This run uses the ASAP7 PDK with modified .lib files. The gates' delay, capacitance and power values were changed, so the results differ from those of the original ASAP7. The other PDK files (.lef, .gds, wire RC) are unchanged.

[config.mk]
export PLATFORM = asap7
export DESIGN_NAME = mips_instruction_decode_flat
export DESIGN_NICKNAME = d
export VERILOG_FILES = /design/src/rtl/mips_pkg.sv /design/src/rtl/mips_instruction_decode_if.sv /design/src/rtl/id_ctrl_decode.sv /design/src/rtl/mips_instruction_decode.sv /design/src/flat_wrapper.sv
export SDC_FILE = /design/constraint.sdc
export NUM_CORES = 1
export LEC_CHECK = 0
export BC_NLDM_LIB_FILES = /design/modified/asap7sc7p5t_AO_RVT_FF_nldm_211120.lib /design/modified/asap7sc7p5t_INVBUF_RVT_FF_nldm_220122.lib /design/modified/asap7sc7p5t_OA_RVT_FF_nldm_211120.lib /design/modified/asap7sc7p5t_SIMPLE_RVT_FF_nldm_211120.lib /design/modified/asap7sc7p5t_SEQ_RVT_FF_nldm_220123.lib
export BUFFER_PORTS_ARGS = -buffer_cell BUFx2_ASAP7_75t_R
export CORE_MARGIN = 0.75
export CORE_UTILIZATION = 39
export CORNER = BC
export DETAILED_ROUTE_END_ITERATION = 8
export PLACE_DENSITY = 0.79
export SETUP_SLACK_MARGIN = 10.0
export SYNTH_ARGS = -nofsm -noshare
export SYNTH_HDL_FRONTEND = slang
export SYNTH_HIERARCHICAL = 1
export SYNTH_MINIMUM_KEEP_SIZE = 0
export SYNTH_SLANG_ARGS = --single-unit
[constraint.sdc]
# times in ps, capacitances in fF
create_clock -name clk -period 230 [get_ports clk]
set_input_delay 57.5 -clock clk [delete_from_list [all_inputs] [get_ports clk]]
set_output_delay 57.5 -clock clk [all_outputs]
set_load 2 [all_outputs]
[src/rtl/mips_pkg.sv]
// Shared opcode constants and control-bundle types for the MIPS ID stage.
// Extended opcodes are only decoded when ID_EXT_OPS_EN is defined.
package mips_pkg;

  localparam logic [5:0] OP_RTYPE = 6'b000000;
  localparam logic [5:0] OP_LW    = 6'b100011;
  localparam logic [5:0] OP_SW    = 6'b101011;
  localparam logic [5:0] OP_BEQ   = 6'b000100;
  localparam logic [5:0] OP_J     = 6'b000010;
  localparam logic [5:0] OP_ADDI  = 6'b001000;
  localparam logic [5:0] OP_ANDI  = 6'b001100;
  localparam logic [5:0] OP_ORI   = 6'b001101;
  localparam logic [5:0] OP_SLTI  = 6'b001010;
  localparam logic [5:0] OP_JAL   = 6'b000011;

  typedef enum logic [1:0] {
    DST_NONE,
    DST_RD,
    DST_RT,
    DST_R31
  } dst_sel_e;

  typedef struct packed {
    logic     reg_write;
    logic     mem_read;
    logic     mem_write;
    logic     branch;
    logic     jump;
    logic     alu_src;
    logic     zext;
    dst_sel_e dst_sel;
  } ctrl_t;

  localparam ctrl_t CTRL_BUBBLE = '0;

  typedef struct packed {
    logic        valid;
    logic [4:0]  rs;
    logic [4:0]  rt;
    logic [4:0]  dst;
    logic [31:0] imm;
    logic [25:0] jaddr;
    logic [5:0]  funct;
    logic        reg_write;
    logic        mem_read;
    logic        mem_write;
    logic        branch;
    logic        jump;
    logic        alu_src;
  } idex_t;

endpackage

[src/rtl/mips_instruction_decode_if.sv]
// Signal bundle between IF/ID, the ID stage and the execute stage.
// Extra class flags exist only when ID_EXT_OPS_EN is defined.
interface mips_instruction_decode_if;
  logic [31:0] instruction;
  logic        in_valid;
  logic        stall;
  logic        flush;
  logic [5:0]  opcode;
  logic [4:0]  rs, rt, rd, shamt;
  logic [5:0]  funct;
  logic [15:0] immediate;
  logic [31:0] imm_sext;
  logic [25:0] jump_address;
  logic        is_rtype, is_lw, is_sw, is_beq, is_jump, illegal;
`ifdef ID_EXT_OPS_EN
  logic        is_itype_alu, is_jal;
`endif
  logic        id_valid;
  logic [4:0]  id_rs, id_rt, id_dst;
  logic [31:0] id_imm;
  logic [25:0] id_jaddr;
  logic        id_reg_write, id_mem_read, id_mem_write, id_branch, id_jump, id_alu_src;
  logic [5:0]  id_funct;

  modport slave (
    input  instruction, in_valid, stall, flush,
    output opcode, rs, rt, rd, shamt, funct, immediate, imm_sext, jump_address,
           is_rtype, is_lw, is_sw, is_beq, is_jump, illegal,
`ifdef ID_EXT_OPS_EN
           is_itype_alu, is_jal,
`endif
           id_valid, id_rs, id_rt, id_dst, id_imm, id_jaddr,
           id_reg_write, id_mem_read, id_mem_write, id_branch, id_jump, id_alu_src, id_funct
  );

  modport master (
    output instruction, in_valid, stall, flush,
    input  opcode, rs, rt, rd, shamt, funct, immediate, imm_sext, jump_address,
           is_rtype, is_lw, is_sw, is_beq, is_jump, illegal,
`ifdef ID_EXT_OPS_EN
           is_itype_alu, is_jal,
`endif
           id_valid, id_rs, id_rt, id_dst, id_imm, id_jaddr,
           id_reg_write, id_mem_read, id_mem_write, id_branch, id_jump, id_alu_src, id_funct
  );
endinterface

[src/rtl/id_ctrl_decode.sv]
// Combinational opcode -> class flags and control bundle.
// ID_EXT_OPS_EN adds addi/andi/ori/slti/jal decoding.
module id_ctrl_decode
  import mips_pkg::*;
(
  input  logic [5:0] opcode_i,
  output ctrl_t      ctrl_o,
  output logic       is_rtype_o,
  output logic       is_lw_o,
  output logic       is_sw_o,
  output logic       is_beq_o,
  output logic       is_jump_o,
`ifdef ID_EXT_OPS_EN
  output logic       is_itype_alu_o,
  output logic       is_jal_o,
`endif
  output logic       illegal_o
);

  logic ext_hit;

  always_comb begin
    ctrl_o     = CTRL_BUBBLE;
    is_rtype_o = 1'b0;
    is_lw_o    = 1'b0;
    is_sw_o    = 1'b0;
    is_beq_o   = 1'b0;
    is_jump_o  = 1'b0;
    ext_hit    = 1'b0;
`ifdef ID_EXT_OPS_EN
    is_itype_alu_o = 1'b0;
    is_jal_o       = 1'b0;
`endif
    case (opcode_i)
      OP_RTYPE: begin
        is_rtype_o       = 1'b1;
        ctrl_o.reg_write = 1'b1;
        ctrl_o.dst_sel   = DST_RD;
      end
      OP_LW: begin
        is_lw_o          = 1'b1;
        ctrl_o.reg_write = 1'b1;
        ctrl_o.mem_read  = 1'b1;
        ctrl_o.alu_src   = 1'b1;
        ctrl_o.dst_sel   = DST_RT;
      end
      OP_SW: begin
        is_sw_o          = 1'b1;
        ctrl_o.mem_write = 1'b1;
        ctrl_o.alu_src   = 1'b1;
      end
      OP_BEQ: begin
        is_beq_o      = 1'b1;
        ctrl_o.branch = 1'b1;
      end
      OP_J: begin
        is_jump_o   = 1'b1;
        ctrl_o.jump = 1'b1;
      end
`ifdef ID_EXT_OPS_EN
      OP_ADDI, OP_SLTI, OP_ANDI, OP_ORI: begin
        is_itype_alu_o   = 1'b1;
        ext_hit          = 1'b1;
        ctrl_o.reg_write = 1'b1;
        ctrl_o.alu_src   = 1'b1;
        ctrl_o.dst_sel   = DST_RT;
        ctrl_o.zext      = (opcode_i == OP_ANDI) || (opcode_i == OP_ORI);
      end
      OP_JAL: begin
        is_jal_o         = 1'b1;
        ext_hit          = 1'b1;
        ctrl_o.jump      = 1'b1;
        ctrl_o.reg_write = 1'b1;
        ctrl_o.dst_sel   = DST_R31;
      end
`endif
      default: ;
    endcase
    illegal_o = ~(is_rtype_o | is_lw_o | is_sw_o | is_beq_o | is_jump_o | ext_hit);
  end

endmodule

[src/rtl/mips_instruction_decode.sv]
// MIPS ID stage: field slicing, class decode and the ID/EX pipeline register.
// ID_EXT_OPS_EN enables the extended I-type ALU and jal opcodes.
module mips_instruction_decode
  import mips_pkg::*;
(
  input  logic                      clk,
  input  logic                      rst_n,
  mips_instruction_decode_if.slave  bus
);

  ctrl_t       ctrl, ctrl_eff;
  logic        illegal, load_valid;
  logic [31:0] imm_ext;
  logic [4:0]  dst;
  idex_t       idex_d, idex_q;

  assign bus.opcode       = bus.instruction[31:26];
  assign bus.rs           = bus.instruction[25:21];
  assign bus.rt           = bus.instruction[20:16];
  assign bus.rd           = bus.instruction[15:11];
  assign bus.shamt        = bus.instruction[10:6];
  assign bus.funct        = bus.instruction[5:0];
  assign bus.immediate    = bus.instruction[15:0];
  assign bus.imm_sext     = {{16{bus.instruction[15]}}, bus.instruction[15:0]};
  assign bus.jump_address = bus.instruction[25:0];
  assign bus.illegal      = illegal;

  id_ctrl_decode u_ctrl (
    .opcode_i       (bus.opcode),
    .ctrl_o         (ctrl),
    .is_rtype_o     (bus.is_rtype),
    .is_lw_o        (bus.is_lw),
    .is_sw_o        (bus.is_sw),
    .is_beq_o       (bus.is_beq),
    .is_jump_o      (bus.is_jump),
`ifdef ID_EXT_OPS_EN
    .is_itype_alu_o (bus.is_itype_alu),
    .is_jal_o       (bus.is_jal),
`endif
    .illegal_o      (illegal)
  );

  // Invalid or illegal words enter ID/EX as bubbles, so gate controls here.
  always_comb begin
    load_valid = bus.in_valid & ~illegal;
    ctrl_eff   = load_valid ? ctrl : CTRL_BUBBLE;
    imm_ext    = ctrl_eff.zext ? {16'h0000, bus.immediate} : bus.imm_sext;
    case (ctrl_eff.dst_sel)
      DST_RD:  dst = bus.rd;
      DST_RT:  dst = bus.rt;
      DST_R31: dst = 5'd31;
      default: dst = '0;
    endcase
  end

  always_comb begin
    idex_d = idex_q;
    if (bus.flush) begin
      idex_d = '0;
    end else if (!bus.stall) begin
      idex_d.valid     = load_valid;
      idex_d.rs        = bus.rs;
      idex_d.rt        = bus.rt;
      idex_d.dst       = dst;
      idex_d.imm       = imm_ext;
      idex_d.jaddr     = bus.jump_address;
      idex_d.funct     = bus.funct;
      idex_d.reg_write = ctrl_eff.reg_write;
      idex_d.mem_read  = ctrl_eff.mem_read;
      idex_d.mem_write = ctrl_eff.mem_write;
      idex_d.branch    = ctrl_eff.branch;
      idex_d.jump      = ctrl_eff.jump;
      idex_d.alu_src   = ctrl_eff.alu_src;
    end
  end

  always_ff @(posedge clk or negedge rst_n) begin
    if (!rst_n) idex_q <= '0;
    else        idex_q <= idex_d;
  end

  assign bus.id_valid     = idex_q.valid;
  assign bus.id_rs        = idex_q.rs;
  assign bus.id_rt        = idex_q.rt;
  assign bus.id_dst       = idex_q.dst;
  assign bus.id_imm       = idex_q.imm;
  assign bus.id_jaddr     = idex_q.jaddr;
  assign bus.id_funct     = idex_q.funct;
  assign bus.id_reg_write = idex_q.reg_write;
  assign bus.id_mem_read  = idex_q.mem_read;
  assign bus.id_mem_write = idex_q.mem_write;
  assign bus.id_branch    = idex_q.branch;
  assign bus.id_jump      = idex_q.jump;
  assign bus.id_alu_src   = idex_q.alu_src;

endmodule

[src/flat_wrapper.sv]
// flat-port wrapper written by rule: the top's interface ports become plain ports
module mips_instruction_decode_flat import mips_pkg::*;
  (clk, rst_n, bus_instruction, bus_in_valid, bus_stall, bus_flush, bus_opcode, bus_rs, bus_rt, bus_rd, bus_shamt, bus_funct, bus_immediate, bus_imm_sext, bus_jump_address, bus_is_rtype, bus_is_lw, bus_is_sw, bus_is_beq, bus_is_jump, bus_illegal, bus_id_valid, bus_id_rs, bus_id_rt, bus_id_dst, bus_id_imm, bus_id_jaddr, bus_id_reg_write, bus_id_mem_read, bus_id_mem_write, bus_id_branch, bus_id_jump, bus_id_alu_src, bus_id_funct);
  mips_instruction_decode_if bus_i ();
  input  logic clk;
  input  logic rst_n;
  input wire logic [$bits(bus_i.instruction)-1:0] bus_instruction;
  input wire logic [$bits(bus_i.in_valid)-1:0] bus_in_valid;
  input wire logic [$bits(bus_i.stall)-1:0] bus_stall;
  input wire logic [$bits(bus_i.flush)-1:0] bus_flush;
  output wire logic [$bits(bus_i.opcode)-1:0] bus_opcode;
  output wire logic [$bits(bus_i.rs)-1:0] bus_rs;
  output wire logic [$bits(bus_i.rt)-1:0] bus_rt;
  output wire logic [$bits(bus_i.rd)-1:0] bus_rd;
  output wire logic [$bits(bus_i.shamt)-1:0] bus_shamt;
  output wire logic [$bits(bus_i.funct)-1:0] bus_funct;
  output wire logic [$bits(bus_i.immediate)-1:0] bus_immediate;
  output wire logic [$bits(bus_i.imm_sext)-1:0] bus_imm_sext;
  output wire logic [$bits(bus_i.jump_address)-1:0] bus_jump_address;
  output wire logic [$bits(bus_i.is_rtype)-1:0] bus_is_rtype;
  output wire logic [$bits(bus_i.is_lw)-1:0] bus_is_lw;
  output wire logic [$bits(bus_i.is_sw)-1:0] bus_is_sw;
  output wire logic [$bits(bus_i.is_beq)-1:0] bus_is_beq;
  output wire logic [$bits(bus_i.is_jump)-1:0] bus_is_jump;
  output wire logic [$bits(bus_i.illegal)-1:0] bus_illegal;
  output wire logic [$bits(bus_i.id_valid)-1:0] bus_id_valid;
  output wire logic [$bits(bus_i.id_rs)-1:0] bus_id_rs;
  output wire logic [$bits(bus_i.id_rt)-1:0] bus_id_rt;
  output wire logic [$bits(bus_i.id_dst)-1:0] bus_id_dst;
  output wire logic [$bits(bus_i.id_imm)-1:0] bus_id_imm;
  output wire logic [$bits(bus_i.id_jaddr)-1:0] bus_id_jaddr;
  output wire logic [$bits(bus_i.id_reg_write)-1:0] bus_id_reg_write;
  output wire logic [$bits(bus_i.id_mem_read)-1:0] bus_id_mem_read;
  output wire logic [$bits(bus_i.id_mem_write)-1:0] bus_id_mem_write;
  output wire logic [$bits(bus_i.id_branch)-1:0] bus_id_branch;
  output wire logic [$bits(bus_i.id_jump)-1:0] bus_id_jump;
  output wire logic [$bits(bus_i.id_alu_src)-1:0] bus_id_alu_src;
  output wire logic [$bits(bus_i.id_funct)-1:0] bus_id_funct;
  assign bus_i.instruction = bus_instruction;
  assign bus_i.in_valid = bus_in_valid;
  assign bus_i.stall = bus_stall;
  assign bus_i.flush = bus_flush;
  assign bus_opcode = bus_i.opcode;
  assign bus_rs = bus_i.rs;
  assign bus_rt = bus_i.rt;
  assign bus_rd = bus_i.rd;
  assign bus_shamt = bus_i.shamt;
  assign bus_funct = bus_i.funct;
  assign bus_immediate = bus_i.immediate;
  assign bus_imm_sext = bus_i.imm_sext;
  assign bus_jump_address = bus_i.jump_address;
  assign bus_is_rtype = bus_i.is_rtype;
  assign bus_is_lw = bus_i.is_lw;
  assign bus_is_sw = bus_i.is_sw;
  assign bus_is_beq = bus_i.is_beq;
  assign bus_is_jump = bus_i.is_jump;
  assign bus_illegal = bus_i.illegal;
  assign bus_id_valid = bus_i.id_valid;
  assign bus_id_rs = bus_i.id_rs;
  assign bus_id_rt = bus_i.id_rt;
  assign bus_id_dst = bus_i.id_dst;
  assign bus_id_imm = bus_i.id_imm;
  assign bus_id_jaddr = bus_i.id_jaddr;
  assign bus_id_reg_write = bus_i.id_reg_write;
  assign bus_id_mem_read = bus_i.id_mem_read;
  assign bus_id_mem_write = bus_i.id_mem_write;
  assign bus_id_branch = bus_i.id_branch;
  assign bus_id_jump = bus_i.id_jump;
  assign bus_id_alu_src = bus_i.id_alu_src;
  assign bus_id_funct = bus_i.id_funct;
  mips_instruction_decode u_core (.clk(clk), .rst_n(rst_n), .bus(bus_i));
endmodule
[asap7_excerpts/config.mk]
# Excerpt of asap7/config.mk
# A value set with ?= is a default, which the design's own settings replace.
export DONT_USE_CELLS          = *x1p*_ASAP7* *xp*_ASAP7*
export DONT_USE_CELLS          += SDF* ICG*
export IO_PLACER_H             ?= M4
export IO_PLACER_V             ?= M5
export MIN_ROUTING_LAYER       ?= M2
export MIN_CLK_ROUTING_LAYER   ?= M4
export MAX_ROUTING_LAYER       ?= M7
[asap7_excerpts/tech.lef]
# Excerpt of asap7/lef/asap7_tech_1x_201209.lef
LAYER M2
  TYPE ROUTING ;
  DIRECTION HORIZONTAL ;
  WIDTH 0.018 ;
  PITCH 0.045 0.036 ;
END M2
LAYER M3
  TYPE ROUTING ;
  DIRECTION VERTICAL ;
  PITCH 0.036 ;
  WIDTH 0.018 ;
END M3
LAYER M4
  TYPE ROUTING ;
  DIRECTION HORIZONTAL ;
  PITCH 0.048 ;
  WIDTH 0.024 ;
END M4
LAYER M5
  TYPE ROUTING ;
  DIRECTION VERTICAL ;
  PITCH 0.048 ;
  WIDTH 0.024 ;
END M5
LAYER M6
  TYPE ROUTING ;
  DIRECTION HORIZONTAL ;
  PITCH 0.064 ;
  WIDTH 0.032 ;
END M6
LAYER M7
  TYPE ROUTING ;
  DIRECTION VERTICAL ;
  PITCH 0.064 ;
  WIDTH 0.032 ;
  TYPE ROUTING ;
  DIRECTION VERTICAL ;
END M7
# Excerpt of asap7/lef/asap7sc7p5t_28_R_1x_220121a.lef
SITE asap7sc7p5t
  CLASS CORE ;
  SIZE 0.054 BY 0.270 ;
END asap7sc7p5t
[asap7_excerpts/setRC.tcl]
# Excerpt of asap7/setRC.tcl
# kohm/um and fF/um, for estimates until the routed wires are extracted.
set_layer_rc -layer M2 -resistance 4.62311E-02 -capacitance 1.84542E-01
set_layer_rc -layer M3 -resistance 3.63251E-02 -capacitance 1.53955E-01
set_layer_rc -layer M4 -resistance 2.03083E-02 -capacitance 1.89434E-01
set_layer_rc -layer M5 -resistance 1.93005E-02 -capacitance 1.71593E-01
set_layer_rc -layer M6 -resistance 1.18619E-02 -capacitance 1.76146E-01
set_layer_rc -layer M7 -resistance 1.25311E-02 -capacitance 1.47030E-01
set_wire_rc -signal -resistance 3.23151E-02 -capacitance 1.73323E-01
set_wire_rc -clock -resistance 5.13971E-02 -capacitance 1.44549E-01
[asap7_excerpts/modified/cells.lib]
/* Modified .lib (not the original ASAP7 values) */
/* An excerpt, not the whole library; the values are the modified ones that the flow read. It holds,
   for a selection of cell families, the type with the most instances after synthesis of the first
   run. Some cells of the worst setup path after layout of the first run are included. Delay tables
   are given for some arcs of that path, cut to the rows and columns near its slews and loads. The
   other tables are samples, cut to their first index points. All files have the units and
   conditions of the first. Other cells, attributes and tables are omitted. */
/* /design/modified/asap7sc7p5t_AO_RVT_FF_nldm_211120.lib (modified) */
library (asap7sc7p5t_AO_RVT_FF_nldm_211120) {
  delay_model : table_lookup;
  capacitive_load_unit (1,ff);
  leakage_power_unit : "1pW";
  time_unit : "1ps";
  voltage_unit : "1V";
  nom_voltage : 0.77;
  lu_table_template (delay_template_7x7_x1) {
    variable_1 : input_net_transition;
    variable_2 : total_output_net_capacitance;
  }
  cell (AO32x1_ASAP7_75t_R) {
    area : 0.11664;
    leakage_power () {
      value : 132.11;
    }
    pin (Y) {
      direction : output;
      function : "(A1 * A2 * A3) + (B1 * B2)";
      timing () {
        related_pin : "A1";
        timing_sense : positive_unate;
        timing_type : combinational;
        cell_rise (delay_template_7x7_x1) {
          index_1 ("5, 10, 20");
          index_2 ("0.72, 1.44");
          values ( \
            "15.6337, 18.1287", \
            "16.896, 19.3855", \
            "19.434, 21.9192" \
          );
        }
      }
    }
    pin (A1) {
      direction : input;
      capacitance : 0.428068;
      rise_capacitance : 0.424295;
      fall_capacitance : 0.428068;
    }
    pin (A2) {
      direction : input;
      capacitance : 0.361697;
      rise_capacitance : 0.361697;
      fall_capacitance : 0.359119;
    }
    pin (A3) {
      direction : input;
      capacitance : 0.398435;
      rise_capacitance : 0.398435;
      fall_capacitance : 0.395651;
    }
    pin (B1) {
      direction : input;
      capacitance : 0.37415;
      rise_capacitance : 0.373572;
      fall_capacitance : 0.37415;
    }
    pin (B2) {
      direction : input;
      capacitance : 0.341179;
      rise_capacitance : 0.341179;
      fall_capacitance : 0.337225;
    }
  }
}
/* /design/modified/asap7sc7p5t_INVBUF_RVT_FF_nldm_220122.lib (modified) */
library (asap7sc7p5t_INVBUF_RVT_FF_nldm_211120) {
  lu_table_template (delay_template_7x7_x1) {
    variable_1 : input_net_transition;
    variable_2 : total_output_net_capacitance;
  }
  power_lut_template (power_template_7x7_x1) {
    variable_1 : input_transition_time;
    variable_2 : total_output_net_capacitance;
  }
  cell (BUFx2_ASAP7_75t_R) {
    area : 0.0729;
    leakage_power () {
      value : 108.723;
    }
    pin (Y) {
      direction : output;
      function : "A";
      timing () {
        related_pin : "A";
        timing_sense : positive_unate;
        timing_type : combinational;
        cell_rise (delay_template_7x7_x1) {
          index_1 ("40, 80, 160");
          index_2 ("1.44, 2.88");
          values ( \
            "27.4794, 30.6029", \
            "33.7971, 37.094", \
            "41.8081, 45.4054" \
          );
        }
      }
      internal_power () {
        related_pin : "A";
        rise_power (power_template_7x7_x1) {
          index_1 ("5, 10, 20");
          index_2 ("1.44, 2.88");
          values ( \
            "0.317683, 0.33218", \
            "0.308174, 0.320798", \
            "0.3001, 0.30892" \
          );
        }
      }
    }
    pin (A) {
      direction : input;
      capacitance : 0.577042;
      rise_capacitance : 0.577042;
      fall_capacitance : 0.576706;
    }
  }
  cell (INVx1_ASAP7_75t_R) {
    area : 0.04374;
    leakage_power () {
      value : 31.9639;
    }
    pin (Y) {
      direction : output;
      function : "!A";
    }
    pin (A) {
      direction : input;
      capacitance : 0.608507;
      rise_capacitance : 0.608473;
      fall_capacitance : 0.608507;
    }
  }
  cell (INVx3_ASAP7_75t_R) {
    area : 0.0729;
    pin (Y) {
      direction : output;
      function : "!A";
      timing () {
        related_pin : "A";
        timing_sense : negative_unate;
        timing_type : combinational;
        cell_rise (delay_template_7x7_x1) {
          index_1 ("20, 40");
          index_2 ("2.88, 5.76, 11.52, 23.04");
          values ( \
            "16.3843, 22.5331, 32.0707, 49.7406", \
            "21.9035, 30.1776, 42.7038, 61.9117" \
          );
        }
      }
    }
    pin (A) {
      direction : input;
      capacitance : 1.74391;
      rise_capacitance : 1.74322;
      fall_capacitance : 1.74391;
    }
  }
}
/* /design/modified/asap7sc7p5t_OA_RVT_FF_nldm_211120.lib (modified) */
library (asap7sc7p5t_OA_RVT_FF_nldm_211120) {
  lu_table_template (delay_template_7x7_x1) {
    variable_1 : input_net_transition;
    variable_2 : total_output_net_capacitance;
  }
  cell (OA21x2_ASAP7_75t_R) {
    area : 0.10206;
    leakage_power () {
      value : 190.613;
    }
    pin (Y) {
      direction : output;
      function : "(A1 * B) + (A2 * B)";
      timing () {
        related_pin : "A1";
        timing_sense : positive_unate;
        timing_type : combinational;
        cell_rise (delay_template_7x7_x1) {
          index_1 ("5, 10");
          index_2 ("1.44, 2.88, 5.76");
          values ( \
            "17.8315, 20.7166, 25.6586", \
            "19.4977, 22.3835, 27.3216" \
          );
        }
      }
    }
    pin (A1) {
      direction : input;
      capacitance : 0.439033;
      rise_capacitance : 0.433185;
      fall_capacitance : 0.439033;
    }
    pin (A2) {
      direction : input;
      capacitance : 0.460428;
      rise_capacitance : 0.460428;
      fall_capacitance : 0.460379;
    }
    pin (B) {
      direction : input;
      capacitance : 0.451788;
      rise_capacitance : 0.451788;
      fall_capacitance : 0.446769;
    }
  }
}
/* /design/modified/asap7sc7p5t_SIMPLE_RVT_FF_nldm_211120.lib (modified) */
library (asap7sc7p5t_SIMPLE_RVT_FF_nldm_250407) {
  lu_table_template (delay_template_7x7) {
    variable_1 : input_net_transition;
    variable_2 : total_output_net_capacitance;
  }
  power_lut_template (power_template_7x7) {
    variable_1 : input_transition_time;
    variable_2 : total_output_net_capacitance;
  }
  cell (AND2x2_ASAP7_75t_R) {
    area : 0.08748;
    cell_leakage_power : 92.3034;
    leakage_power () {
      value : 92.3034;
    }
    pin (Y) {
      direction : output;
      function : "(A * B)";
      timing () {
        related_pin : "A";
        timing_sense : positive_unate;
        timing_type : combinational;
        cell_rise (delay_template_7x7) {
          index_1 ("5, 10, 20");
          index_2 ("1.44, 2.88, 5.76");
          values ( \
            "16.419, 19.2304, 24.0801", \
            "17.5149, 20.3236, 25.167", \
            "19.4708, 22.2944, 27.152" \
          );
        }
      }
      internal_power () {
        related_pin : "B";
        rise_power (power_template_7x7) {
          index_1 ("5, 10");
          index_2 ("1.44, 2.88");
          values ( \
            "0.485078, 0.501277", \
            "0.477743, 0.491902" \
          );
        }
      }
    }
    pin (A) {
      direction : input;
      capacitance : 0.412835;
      rise_capacitance : 0.412835;
      fall_capacitance : 0.404592;
    }
    pin (B) {
      direction : input;
      capacitance : 0.421218;
      rise_capacitance : 0.420581;
      fall_capacitance : 0.421218;
    }
  }
  cell (NAND3x1_ASAP7_75t_R) {
    area : 0.16038;
    cell_leakage_power : 167.019;
    leakage_power () {
      value : 167.019;
    }
    pin (Y) {
      direction : output;
      function : "(!A) + (!B) + (!C)";
      timing () {
        related_pin : "A";
        timing_sense : negative_unate;
        timing_type : combinational;
        cell_rise (delay_template_7x7) {
          index_1 ("5, 10");
          index_2 ("0.72, 1.44, 2.88");
          values ( \
            "6.63054, 8.63667, 12.4308", \
            "8.11796, 10.0759, 13.873" \
          );
        }
      }
    }
    pin (A) {
      direction : input;
      capacitance : 1.00868;
      rise_capacitance : 1.00555;
      fall_capacitance : 1.00868;
    }
    pin (B) {
      direction : input;
      capacitance : 0.981192;
      rise_capacitance : 0.981192;
      fall_capacitance : 0.949327;
    }
    pin (C) {
      direction : input;
      capacitance : 0.946721;
      rise_capacitance : 0.946721;
      fall_capacitance : 0.911434;
    }
  }
  cell (NOR2x2_ASAP7_75t_R) {
    area : 0.1458;
    cell_leakage_power : 174.322;
    leakage_power () {
      value : 174.322;
    }
    pin (Y) {
      direction : output;
      function : "(!A * !B)";
      timing () {
        related_pin : "A";
        timing_sense : negative_unate;
        timing_type : combinational;
        cell_rise (delay_template_7x7) {
          index_1 ("5, 10");
          index_2 ("1.44, 2.88, 5.76");
          values ( \
            "10.3811, 13.312, 19.0348", \
            "12.2079, 15.2407, 20.9983" \
          );
        }
      }
    }
    pin (A) {
      direction : input;
      capacitance : 1.4969;
      rise_capacitance : 1.44753;
      fall_capacitance : 1.4969;
    }
    pin (B) {
      direction : input;
      capacitance : 1.58087;
      rise_capacitance : 1.58087;
      fall_capacitance : 1.57788;
    }
  }
  cell (OR2x2_ASAP7_75t_R) {
    area : 0.08748;
    cell_leakage_power : 108.935;
    leakage_power () {
      value : 108.935;
    }
    pin (Y) {
      direction : output;
      function : "(A) + (B)";
      timing () {
        related_pin : "A";
        timing_sense : positive_unate;
        timing_type : combinational;
        cell_rise (delay_template_7x7) {
          index_1 ("5, 10, 20");
          index_2 ("1.44, 2.88");
          values ( \
            "17.4261, 20.2996", \
            "19.3302, 22.1962", \
            "22.9188, 25.7847" \
          );
        }
      }
    }
    pin (A) {
      direction : input;
      capacitance : 0.390401;
      rise_capacitance : 0.381827;
      fall_capacitance : 0.390401;
    }
    pin (B) {
      direction : input;
      capacitance : 0.388989;
      rise_capacitance : 0.388989;
      fall_capacitance : 0.3886;
    }
  }
  cell (TIEHIx1_ASAP7_75t_R) {
    area : 0.04374;
    cell_leakage_power : 1.27132;
    leakage_power () {
      value : 1.27132;
    }
    pin (H) {
      direction : output;
      function : "1";
    }
  }
}
/* /design/modified/asap7sc7p5t_SEQ_RVT_FF_nldm_220123.lib (modified) */
library (asap7sc7p5t_SEQ_RVT_FF_nldm_220123) {
  lu_table_template (delay_template_7x7) {
    variable_1 : input_net_transition;
    variable_2 : total_output_net_capacitance;
  }
  power_lut_template (passive_power_template_7x1) {
    variable_1 : input_transition_time;
  }
  cell (DFFASRHQNx1_ASAP7_75t_R) {
    area : 0.37908;
    leakage_power () {
      value : 259.313;
    }
    pin (QN) {
      direction : output;
      function : "IQN";
      timing () {
        related_pin : "CLK";
        timing_sense : non_unate;
        timing_type : rising_edge;
        cell_fall (delay_template_7x7) {
          index_1 ("20, 40");
          index_2 ("1.44, 2.88");
          values ( \
            "76.1156, 86.8685", \
            "83.1652, 93.9024" \
          );
        }
      }
    }
    pin (CLK) {
      direction : input;
      capacitance : 0.422648;
      rise_capacitance : 0.422648;
      fall_capacitance : 0.422485;
      internal_power () {
        when : "(!D * !RESETN * !SETN * !QN)";
        rise_power (passive_power_template_7x1) {
          index_1 ("5, 10, 20");
          values ( \
            "0.377985, 0.372516, 0.367218" \
          );
        }
      }
    }
    pin (D) {
      direction : input;
      capacitance : 0.52368;
      rise_capacitance : 0.52368;
      fall_capacitance : 0.521229;
    }
    pin (RESETN) {
      direction : input;
      capacitance : 0.674444;
      rise_capacitance : 0.674444;
      fall_capacitance : 0.672255;
    }
    pin (SETN) {
      direction : input;
      capacitance : 0.978146;
      rise_capacitance : 0.976172;
      fall_capacitance : 0.978146;
    }
    ff (IQN,IQNN) {
      clear : "!SETN";
      clocked_on : "CLK";
      next_state : "!D";
      preset : "!RESETN";
    }
  }
}
(results with the modified .lib)
### Yosys cells after proc, flatten, opt, wreduce, memory -nomap -nowiden

Cells that the tools add are included.

* $add $sub $neg: 0
* multiplexer cells: 13
* reductions and logical operators: 3
* multiply operators: 0
* divide/modulo/power cells: 0
* shift-type cells: 0
* bitwise logic cells: 6
* eq/ne operators: 8
* $lt $le $gt $ge: 0

Operators with widths (count)
* 86-bit 2-to-1 mux: 2
* 32-bit 2-to-1 mux: 1
* 5-bit case mux with 3 select lines: 1
* 6-bit == test (second input constant): 2
* 9-bit 2-to-1 mux: 1
* 1-bit 2-to-1 mux: 7
* 6-bit by 2-bit == test with 1-bit output (second input constant): 1
* 6-bit by 3-bit == test with 1-bit output (second input constant): 1
* 6-bit logical NOT: 1
* 2-bit == test (second input constant): 2
* 1-bit OR: 4
* 2-bit case mux with 2 select lines: 1
* 2-bit OR reduction: 2
* 2-bit by 1-bit == test with 1-bit output (second input constant): 1
* 2-bit by 1-bit != test with 1-bit output (second input constant): 1
* 1-bit bitwise AND: 1
* 1-bit inverter: 1

* output and inout bits: 198
* memory bits (writable): 0
* bits of input ports: 37
* latch bits: 0
* memories kept: 0
* memory bits (read-only): 0
* word-level logic and storage cells: 43
* bits in registers: 86

### Logic depth before layout (Yosys ltp)

Gate-level depths: netlist of the first run.

* word-level depth: 12
* depth in mapped cells: 7
* gate-level depth less buffers: 6

### Cells and area by module

The synthesis of the first run kept the hierarchy.

Modules (own cells, without submodules)
* mips_instruction_decode: area each 38.783 um^2, instances 1, cells an instance 348, sequential area each 14.784 um^2
* id_ctrl_decode: area each 2.610 um^2, instances 1, cells an instance 29, sequential area each 0.000 um^2

### Least setup slack after synthesis of the first run

Ideal clock, no wire load.

* path kind: input to register
* from: input bus_instruction[26]
* to: register u_core.idex_q (netlist bit u_core/bus.id_dst[0])
* data arrival time: 214.1 ps
* library setup time: 25.0 ps
* path slack: -9.1 ps
* stages on the path: 6
* path buffers: 1
* data required time: 205.0 ps
* path through: OR2x2 OR5x1 INVx2 BUFx2 AND4x1 AO222x2

* cells in the longest elaborated chain, start to end: 12
* elaborated cells on any way between the ends: 23
* those cells by class: eq/ne: 7; mux: 10; bitwise: 5; reduce/logical: 1

Ends and longest elaborated chain
* start, declared: RTL line flat_wrapper.sv:7 `input wire logic [$bits(bus_i.instruction)-1:0] bus_instruction;`
* 6-bit logical NOT (*): RTL line id_ctrl_decode.sv:34 `case (opcode_i)`
* 1-bit 2-to-1 mux (*): RTL line id_ctrl_decode.sv:34
* net bus_is_rtype: RTL line flat_wrapper.sv:20 `output wire logic [$bits(bus_i.is_rtype)-1:0] bus_is_rtype;`
* 1-bit OR (*) (4 in a row): RTL line id_ctrl_decode.sv:79 `illegal_o = ~(is_rtype_o | is_lw_o | is_sw_o | is_beq_o | is_jump_o | ext_hit);`
* 1-bit bitwise AND (*): RTL line mips_instruction_decode.sv:45 `load_valid = bus.in_valid & ~illegal;`
* 9-bit 2-to-1 mux (*): RTL line mips_instruction_decode.sv:46 `ctrl_eff = load_valid ? ctrl : CTRL_BUBBLE;`
* 2-bit == test / 2-bit by 1-bit == test with 1-bit output (equally long branches): RTL line mips_instruction_decode.sv:48 `case (ctrl_eff.dst_sel)`
* 5-bit case mux with 3 select lines (*): RTL line mips_instruction_decode.sv:48
* 86-bit 2-to-1 mux (*): RTL line mips_instruction_decode.sv:60 `end else if (!bus.stall) begin`
* 86-bit 2-to-1 mux (*): RTL line mips_instruction_decode.sv:58 `if (bus.flush) begin`
* end signal, assigned: RTL line mips_instruction_decode.sv:79 `else idex_q <= idex_d;`
* end, declared: RTL line mips_instruction_decode.sv:15 `idex_t idex_d, idex_q;`

The timed path passes the listed nets; every way through them passes the cells marked *. The select of a mux whose other input is x is not followed.
A chain may end at the register's enable or synchronous reset.

### Use of the excerpt's cells after synthesis of the first run

Cells by type
* BUFx2: count 174, area of all instances 12.685 um^2
* AND2x2: count 48, area of all instances 4.199 um^2
* INVx1: count 45, area of all instances 1.968 um^2
* DFFASRHQNx1: count 39, area of all instances 14.784 um^2
* OA21x2: count 21, area of all instances 2.143 um^2
* AO32x1: count 7, area of all instances 0.816 um^2
* OR2x2: count 6, area of all instances 0.525 um^2
* NOR2x2: count 2, area of all instances 0.292 um^2
* NAND3x1: count 1, area of all instances 0.160 um^2
* INVx3: count 1, area of all instances 0.073 um^2
* TIEHIx1: count 1, area of all instances 0.044 um^2
* other types (15): count 32, area of all instances 3.703 um^2
* total: count 377, area of all instances 41.393 um^2

### Worst setup path after layout of the first run, arc by arc

Extracted parasitics: loads include the wires, and delays are computed at the effective capacitance, not at the whole load.

* path kind: register to output
* launch clock arrival: 51.0 ps

Arcs
* DFFASRHQNx1: pins CLK->QN, edge in and out rise->fall, input wire delay 0.0 ps, input transition 31.0 ps, fanout 1, load 1.77 fF, cell delay 82.4 ps
* INVx3: pins A->Y, edge in and out fall->rise, input wire delay 0.1 ps, input transition 36.0 ps, fanout 17, load 10.60 fF, cell delay 37.9 ps
* BUFx2: pins A->Y, edge in and out rise->rise, input wire delay 1.6 ps, input transition 53.7 ps, fanout 1, load 2.27 fF, cell delay 31.4 ps

* data arrival time: 204.6 ps
* data required time: 172.5 ps
* path slack: -32.1 ps

(results with the modified .lib)
==> results of run 1 <==
repair_timing:
| item | 4_1_cts | 5_1_grt |
|---|---|---|
| resized for setup | 123 | 12 |
| hold endpoints to repair | 0 | 0 |
| setup buffers | 11 | 7 |
| endpoints found under the setup margin | 92 | 91 |
| pin swaps | 7 | 3 |
| hold buffers | 0 | 0 |
cell usage after synthesis, types with 2 or more instances:
library cell | n | share of area (%)
BUFx6f | 2 | 0.70
AO222x2 | 5 | 2.1
BUFx2 | 174 | 31
AO21x1 | 6 | 1.3
INVx2 | 3 | 0.42
AND3x1 | 2 | 0.42
NOR2x2 | 2 | 0.70
AND4x1 | 2 | 0.49
DFFASRHQNx1 | 39 | 36
AND2x2 | 48 | 10
AO32x1 | 7 | 2.0
INVx1 | 45 | 4.8
OA21x2 | 21 | 5.2
OR5x1 | 3 | 0.85
OR2x2 | 6 | 1.3
NOR2x1 | 2 | 0.42
flip-flops by register name (all words and copies together) (netlist names):
name / count
u_core/bus.id_reg_write: 1
u_core/bus.id_mem_write: 1
u_core/bus.id_alu_src: 1
u_core/bus.id_jaddr: 6
u_core/bus.id_valid: 1
u_core/bus.id_imm: 17
u_core/bus.id_rt: 4
u_core/bus.id_dst: 5
u_core/bus.id_branch: 1
u_core/bus.id_mem_read: 1
u_core/bus.id_jump: 1
cell type report:
cell class / instances / area, µm² / share of cell area, %
clock buffers: 7 / 0.583 / 1.05
repair buffers: 263 / 21.4 / 38.7
multi-input cells: 111 / 11.8 / 21.2
inverters: 49 / 2.86 / 5.16
flip-flops and latches: 39 / 14.8 / 26.7
well taps: 74 / 2.16 / 3.89
tie cells: 40 / 1.75 / 3.16
clock inverters: 1 / 0.0875 / 0.158
power groups by stage:
stage	Clock, mW	Combinational (mW)	Sequential, mW
2_1_floorplan	0	0.166	0.198
3_3_place_gp	0	0.224	0.198
3_5_place_dp	0	0.226	0.198
4_1_cts	0.154	0.249	0.194
5_1_grt	0.161	0.263	0.195
6_report	0.151	0.253	0.194
kinds of logic (layout without fill, tap and decap cells):
kind of cell / after synthesis / count (layout) / share of synthesized area [%]
and+or+nand+nor: 70 / 70 / 16.3
other: 2 / 40 / 0.211
AOI/OAI and AO/OA: 41 / 41 / 11.1
buffers and inverters: 225 / 320 / 36.7
DFF: 39 / 39 / 35.7
critical path, delay by kind of cell (launching register included):
kind	cells	cell delay, ps
DFF	1	82
buffers and inverters	2	69
metal layers:
metal	part of all wire [%]	GRT usage (%)	wire [µm]	up-vias
M1	-	-	-	1222
M3	47	17.6	492	303
M6	0	0	0	0
M2	31	15.5	319	1580
M7	0	0	0	-
M4	11	3.61	116	150
M5	11	4.76	110	0
worst max path at each step:
stage	slack, ps	to	depth (start not counted)	from
2_1_floorplan	5	u_core/bus.id_dst[0]$_DFFE_PN0P_	6	bus_instruction[26]
3_3_place_gp	-8	u_core/bus.id_dst[3]$_DFFE_PN0P_	7	bus_instruction[28]
3_5_place_dp	-14	bus_is_rtype	5	bus_instruction[31]
4_1_cts	-34	bus_id_imm[30]	2	u_core/bus.id_imm[30]$_DFFE_PN0P_
5_1_grt	-43	bus_id_imm[21]	2	u_core/bus.id_imm[30]$_DFFE_PN0P_
6_report	-32	bus_id_imm[29]	2	u_core/bus.id_imm[30]$_DFFE_PN0P_
==> results.toml, run 1 <==
[run_status]
status = "finished, violations left"
violations = "setup timing"

[flow_run]
cap_violations = 0

[route]
drt_wl_total_mm = 1.04
via_per_inst = 5.57
drtIter0Drc = 59
dr_total_vias = 3255
drc = 0
ant_nets = 0
dr.pass1.iters = 2
wl_per_cell_um = 1.78

[floorplan]
die_width_um = 11.8
start_util_pct = 40.4
die_h_um = 11.8
rows = 37
core_um2 = 102
io_pins = 235
die_area_um2 = 139

[layout]
syn_to_final_growth_pct = 33.9
final_cell_mix = "BUFx2 (158), BUFx3 (106), AND2x2 (47), INVx2 (41)"
nNetsFinal = 546
final_cells = 584
final_common_cell = "BUFx2"
fin_util_pct = 54.1
fin_area_um2 = 55.4
diodes = 0
drive_gt1_share_pct = 79.0
n_fill_cell = 530

[setup_path]
r2r-end = "u_core/bus.id_jaddr[20]$_DFFE_PN0P_"
rrSetupSlack_ps = 63
critPathKind = "flip-flop to output pin"
crit_arrival_ps = 205
slowest_stage = "DFFASRHQNx1"
reg2reg_from = "u_core/bus.id_jaddr[20]$_DFFE_PN0P_"
worstRegToRegCells = 4
cp.required_ps = 173
worst_setup_path_start_kind = "flip-flop"
crit_fanout = 17
slowest_delay_ps = 82
end_kind = "output pin"
worstPathCellList = "INVx3, BUFx2"

[global_routing]
grt_pass1_vias = 3246
grt_pass1_wl_mm = 1.51
grt_start_max_net_pins = 40
gr-total-overflow = 0
grt_use_total_pct = 8.45

[clock_tree]
clk_latency_ps = 51
clock_path_buffers = 2
clk_pin_slew_ps = 31
cts_buffers = 5
clock-sinks = 39
htreeDepth = 2
cts_tree = "built"
cts_root_buffer = "BUFx2"

[place]
place_area_um2 = 50.5
post-place-ws_ps = -14.2
portBuffers = 234
placed_cells = 558
place_hpwl_um = 833
gp_congestion = 0.567

[synth]
postSynthCellCount = 377
synth_ff_type = "DFFASRHQNx1"
synth.ff_latch_count = 39
yosys_warnings = 34
synth.distinct_cells = 26
synthArstFlopShare_pct = 100
ys_seq_area_share_pct = 35.7
postSynthAreaPerCell_um2 = 0.110
synth.cell_area_um2 = 41.4

[timing]
timing.slew.headroom_pct = 51.4
drv_slew = 0
grt_setup_unrepaired = "yes"
clock.fmax_ghz = 3.81
worst_slew_pin_slew_ps = 156
whs_ps = 6.96
finalClockSkew_ps = 0
finalHoldViolations = 0
setup_tns_ps = -644
period_minus_slack_ps = 262
setup_ws_ps = -32.1
fin_crit_sh_pct = 114
finalSetupViolations = 56

[pwr]
power.density_mw_per_mm2 = 10800
irDropWorstVdd_mv = 3.23
pwr-share-clk_pct = 25.2
intPower_mw = 0.410
power_switching_mw = 0.189
p_leak_nw = 41.5
power_mw = 0.598
swShare_pct = 31.5
comb_power_share_pct = 42.3
power_frac_seq_pct = 32.5

[worst_hold_path]
worst_hold_path_type = "input pin to asynchronous set/reset pin"
Power figures use the tool's default switching activity.
==> run 2, diff against run 1 <==
--- a/config.mk
+++ b/config.mk
@@ -11,6 +11,7 @@
 export CORE_UTILIZATION = 39
 export CORNER = BC
 export DETAILED_ROUTE_END_ITERATION = 8
+export GPL_TIMING_DRIVEN = 0
 export PLACE_DENSITY = 0.79
 export SETUP_SLACK_MARGIN = 10.0
 export SYNTH_ARGS = -nofsm -noshare
(results with the modified .lib)
==> results.toml, run 2 (synthesis gave the netlist of run 1 again) <==
[setup_path]
cp-startpoint = "u_core/bus.id_imm[30]$_DFFE_PN0P_"
r2r-end = "u_core/bus.id_imm[30]$_DFFE_PN0P_"
end_kind = "output pin"
rrSetupSlack_ps = 55
crit_end = "bus_id_imm[19]"
crit_fanout = 17
worstRegToRegCells = 3
worst_setup_path_start_kind = "flip-flop"
crit_arrival_ps = 220
reg2reg_from = "u_core/bus.id_imm[30]$_DFFE_PN0P_"
cp.required_ps = 173
critPathKind = "flip-flop to output pin"

[route]
drtIter0Drc = 54
drc = 0
m4_length_um = 123
wl_per_cell_um = 1.52
dr_total_vias = 3917
dr.pass1.iters = 3
highest_layer = "M5"
drt_wl_total_mm = 1.13
ant_nets = 0
m2_length_um = 349
wl_m3_um = 549
via_per_inst = 5.29

[timing]
clock.fmax_ghz = 3.60
setup_ws_ps = -47.9
finalClockSkew_ps = 0
setup_tns_ps = -1261
fin_crit_sh_pct = 121
finalSetupViolations = 61
period_minus_slack_ps = 278
drv_slew = 0
worst_slew_pin_slew_ps = 142
whs_ps = 12.3
grt_setup_unrepaired = "yes"
finalHoldViolations = 0
timing.slew.headroom_pct = 55.7

[clock_tree]
htreeDepth = 2
clock-sinks = 39
clock_path_buffers = 2
clk_pin_slew_ps = 30
cts_buffers = 5
hold_buffers = 0
clk_latency_ps = 50
cts_tree = "built"
cts_root_buffer = "BUFx2"

[floorplan]
io_pins = 235
die_area_um2 = 139
die_width_um = 11.8
start_util_pct = 40.4
core_um2 = 102
die_h_um = 11.8
rows = 37

[layout]
multiInputGateArea_um2 = 11.5
final_common_cell = "BUFx2"
syn_to_final_growth_pct = 65.0
final_cells = 740
largest_reg_flops = 17
seqCellArea_um2 = 14.8
n_fill_cell = 564
diodes = 0
nNetsFinal = 703
fin_area_um2 = 68.3
final_cell_mix = "BUFx2 (300), BUFx3 (88), AND2x2 (47), DFFASRHQNx1 (39), TIEHIx1 (39)"
fin_util_pct = 66.6
drive_gt1_share_pct = 82.6

[pwr]
power_mw = 0.665
irDropWorstVdd_mv = 3.12
p_leak_nw = 53.7
power.density_mw_per_mm2 = 9740

[run_status]
violations = "setup timing"
status = "finished, violations left"

[place]
place_area_um2 = 62.5
placed_cells = 723
place_hpwl_um = 923
portBuffers = 234
gp_congestion = 0.558
post-place-ws_ps = -27.4

[global_routing]
grt_pass1_wl_mm = 1.74
grt_pass1_vias = 3868
grt_use_total_pct = 9.54
gr-total-overflow = 0
grt_start_max_net_pins = 40

[flow_run]
cap_violations = 0

[worst_hold_path]
worst_hold_path_type = "input pin to asynchronous set/reset pin"
run 2: cell count changes in the layout (fill, tap and decap cells not counted), sizes merged:
cell  before  now
BUF      270  426
run 2: routing by layer:
layer,vias to the layer above,GRT usage (%)
M6,0,0
M1,1535,-
M5,0,4.73
M2,1922,18.1
M7,-,0
M3,311,20.4
M4,149,3.46
run 2: critical path, stage by stage, from the launching register on:
cell and delay [ps]:
DFFASRHQNx1 82, INVx3 38, BUFx2 28, BUFx2 20
run 2: power by group:
group          internal (mW)  switching, mW  leakage [nW]
Sequential             0.190        0.00466          5.52
Combinational          0.223          0.123          47.8
Clock                 0.0521         0.0728         0.374
run 2: cell type report:
class,count,share of cell area (%)
timing repair buffer,244,31.3
clock inverter,1,0.107
inverter,49,4.01
clock buffer,6,0.640
sequential,39,21.6
tie,40,2.56
multi-input combinational,111,16.8
buffer,176,19.7
tap,74,3.16
run 2: worst min-delay path by stage:
stage / startpoint / to / slack, ps
final: rst_n / u_core/bus.id_imm[7]$_DFFE_PN0P_ / 12
after global routing: rst_n / u_core/bus.id_imm[7]$_DFFE_PN0P_ / 11
after CTS: rst_n / u_core/bus.id_branch$_DFFE_PN0P_ / 11
after detailed placement: rst_n / u_core/bus.id_imm[7]$_DFFE_PN0P_ / 74
after global placement: u_core/bus.id_valid$_DFFE_PN0P_ / u_core/bus.id_valid$_DFFE_PN0P_ / 74
after floorplan: rst_n / u_core/bus.id_alu_src$_DFFE_PN0P_ / 29
run 2: repair_timing:
item,4_1_cts,5_1_grt
hold endpoints to repair,0,0
endpoints found under the setup margin,91,92
setup buffers,7,3
gates resized for setup,180,6
pin swaps,5,2
==> run 3, diff against run 2 <==
--- a/config.mk
+++ b/config.mk
@@ -8,11 +8,11 @@
 export BC_NLDM_LIB_FILES = /design/modified/asap7sc7p5t_AO_RVT_FF_nldm_211120.lib /design/modified/asap7sc7p5t_INVBUF_RVT_FF_nldm_220122.lib /design/modified/asap7sc7p5t_OA_RVT_FF_nldm_211120.lib /design/modified/asap7sc7p5t_SIMPLE_RVT_FF_nldm_211120.lib /design/modified/asap7sc7p5t_SEQ_RVT_FF_nldm_220123.lib
 export BUFFER_PORTS_ARGS = -buffer_cell BUFx2_ASAP7_75t_R
 export CORE_MARGIN = 0.75
-export CORE_UTILIZATION = 39
+export CORE_UTILIZATION = 40
 export CORNER = BC
 export DETAILED_ROUTE_END_ITERATION = 8
 export GPL_TIMING_DRIVEN = 0
-export PLACE_DENSITY = 0.79
+export PLACE_DENSITY = 0.77
 export SETUP_SLACK_MARGIN = 10.0
 export SYNTH_ARGS = -nofsm -noshare
 export SYNTH_HDL_FRONTEND = slang
==> constraint.sdc (replaced) <==
# times in ps, capacitances in fF
create_clock -name clk -period 288 [get_ports clk]
set_input_delay 72 -clock clk [delete_from_list [all_inputs] [get_ports clk]]
set_output_delay 72 -clock clk [all_outputs]
set_load 2 [all_outputs]
(results with the modified .lib)
==> results.toml, run 3 (synthesis gave the netlist of run 1 again) <==
[run_status]
status = "finished, violations left"
violations = "setup timing"

[layout]
n_fill_cell = 615
final_cell_mix = "BUFx2 (401), AND2x2 (48), DFFASRHQNx1 (39), TIEHIx1 (39), INVx1 (36)"
nNetsFinal = 697
final_cells = 735
fin_util_pct = 62.9
drive_gt1_share_pct = 78.7
final_common_cell = "BUFx2"
diodes = 0
largest_reg_flops = 17
syn_to_final_growth_pct = 54.0

[setup_path]
crit_fanout = 8
worstPathCellList = "BUFx3, INVx3, BUFx6f, BUFx3, BUFx3"
slowest_stage = "DFFASRHQNx1"
crit_top_cell = "BUFx3"
crit_arrival_ps = 222
critPathKind = "flip-flop to output pin"
cp.required_ps = 216
worstRegToRegCells = 5
slowest_delay_ps = 73
end_kind = "output pin"
worst_setup_path_start_kind = "flip-flop"

[place]
portBuffers = 234
place_hpwl_um = 872
gp_congestion = 0.537
placed_cells = 723

[pwr]
swShare_pct = 29.1
intPower_mw = 0.384
irDropWorstVdd_mv = 3.24
power_frac_seq_pct = 28.4
pwr-share-clk_pct = 26.8
p_leak_nw = 45.5
power_switching_mw = 0.158
comb_power_share_pct = 44.8
power.density_mw_per_mm2 = 8500
power_mw = 0.542

[timing]
period_minus_slack_ps = 294
clock.fmax_ghz = 3.41
grt_setup_unrepaired = "yes"
drv_slew = 0
finalClockSkew_ps = 0
timing.slew.headroom_pct = 49.2
setup_ws_ps = -5.55
worst_slew_pin_slew_ps = 163
fin_crit_sh_pct = 102
finalHoldViolations = 0
finalSetupViolations = 6

[floorplan]
core_um2 = 101
die_width_um = 11.7
die_h_um = 11.7
die_area_um2 = 136
rows = 37
io_pins = 235
start_util_pct = 40.8

[clock_tree]
cts_tree = "built"
clk_pin_slew_ps = 32
cts_root_buffer = "BUFx2"
hold_buffers = 0
cts_buffers = 5
clock_path_buffers = 2
htreeDepth = 2
clock-sinks = 39
clk_latency_ps = 51

[global_routing]
grt_pass1_vias = 3559
grt_use_total_pct = 9.05
gr-total-overflow = 0
grt_pass1_wl_mm = 1.62
grt_start_max_net_pins = 40

[route]
drt_wl_total_mm = 1.04
dr_total_vias = 3764
dr.pass1.iters = 2
wl_per_cell_um = 1.42
via_per_inst = 5.12
drtIter0Drc = 58
ant_nets = 0
drc = 0

[flow_run]
cap_violations = 0

[worst_hold_path]
worst_hold_path_type = "input pin to asynchronous set/reset pin"
==> run 3: changes by cell type in the layout (fill, tap and decap cells not counted), sizes merged <==
cell / previous run / this run
BUF: 426 / 420
INV: 50 / 51
==> run 3: critical path, delay by kind of cell, from the launching register on <==
family,cells,cell delay (ps)
buffers and inverters,5,96
flip-flops,1,73
==> run 3: path summary, 6_finish.rpt <==
path                                                        start                                   to  slack (ps)
worst max-delay path            u_core/bus.id_imm[30]$_DFFE_PN0P_                       bus_id_imm[21]          -6
worst min-delay path                                        rst_n    u_core/bus.id_imm[12]$_DFFE_PN0P_          18
worst max register to register  u_core/bus.id_imm[30]$_DFFE_PN0P_    u_core/bus.id_imm[30]$_DFFE_PN0P_         103
worst min register to register    u_core/bus.id_valid$_DFFE_PN0P_      u_core/bus.id_valid$_DFFE_PN0P_          76
max in group asynchronous                                   rst_n  u_core/bus.id_mem_write$_DFFE_PN0P_         222
min in group clk                              bus_instruction[14]    u_core/bus.id_imm[14]$_DFFE_PN0P_          42
==> run 3: cell type report <==
| type | count | area [µm²] | share of cell area, % |
|---|---|---|---|
| flip-flops and latches | 39 | 14.8 | 23.2 |
| tie cells | 40 | 1.75 | 2.74 |
| inverters | 49 | 2.36 | 3.70 |
| clock buffers | 8 | 0.802 | 1.26 |
| well taps | 74 | 2.16 | 3.38 |
| repair inverters | 2 | 0.131 | 0.206 |
| repair buffers | 236 | 17.4 | 27.3 |
| plain buffers | 176 | 13.1 | 20.5 |
| multi-input cells | 111 | 11.3 | 17.8 |
==> run 3: metal layers <==
layer,up-vias,track usage (%),wire length [µm]
M7,-,0,0
M3,301,17.3,456
M6,0,0,0
M4,119,6.36,158
M5,0,4.39,85
M2,1820,16.8,341
M1,1524,-,-
==> run 3: what timing repair did <==
action	CTS	global route
endpoints found under the setup margin	16	28
cloned	0	2
gates resized for setup	2	23
setup buffers	0	2
==> run 3: power groups by stage <==
stage	combinational [mW]	sequential, mW	clock (mW)
floorplan	0.133	0.158	0
global placement	0.238	0.158	0
detailed placement	0.240	0.158	0
CTS	0.240	0.154	0.148
global route	0.253	0.154	0.155
finish	0.243	0.154	0.145
==> run 3: stage by stage <==
stage	hold slack, ps	cell area, µm²	setup slack [ps]	setup TNS [ps]
final	18.1	63.8	-5.55	-32.1
after global routing	17.7	63.8	-16.5	-186
after CTS	23.1	63.1	-15.6	-224
after detailed placement	74.5	62.3	-0.621	-1.28
after global placement	74.0	62.3	2.13	0
after floorplan	43.3	43.1	34.4	0
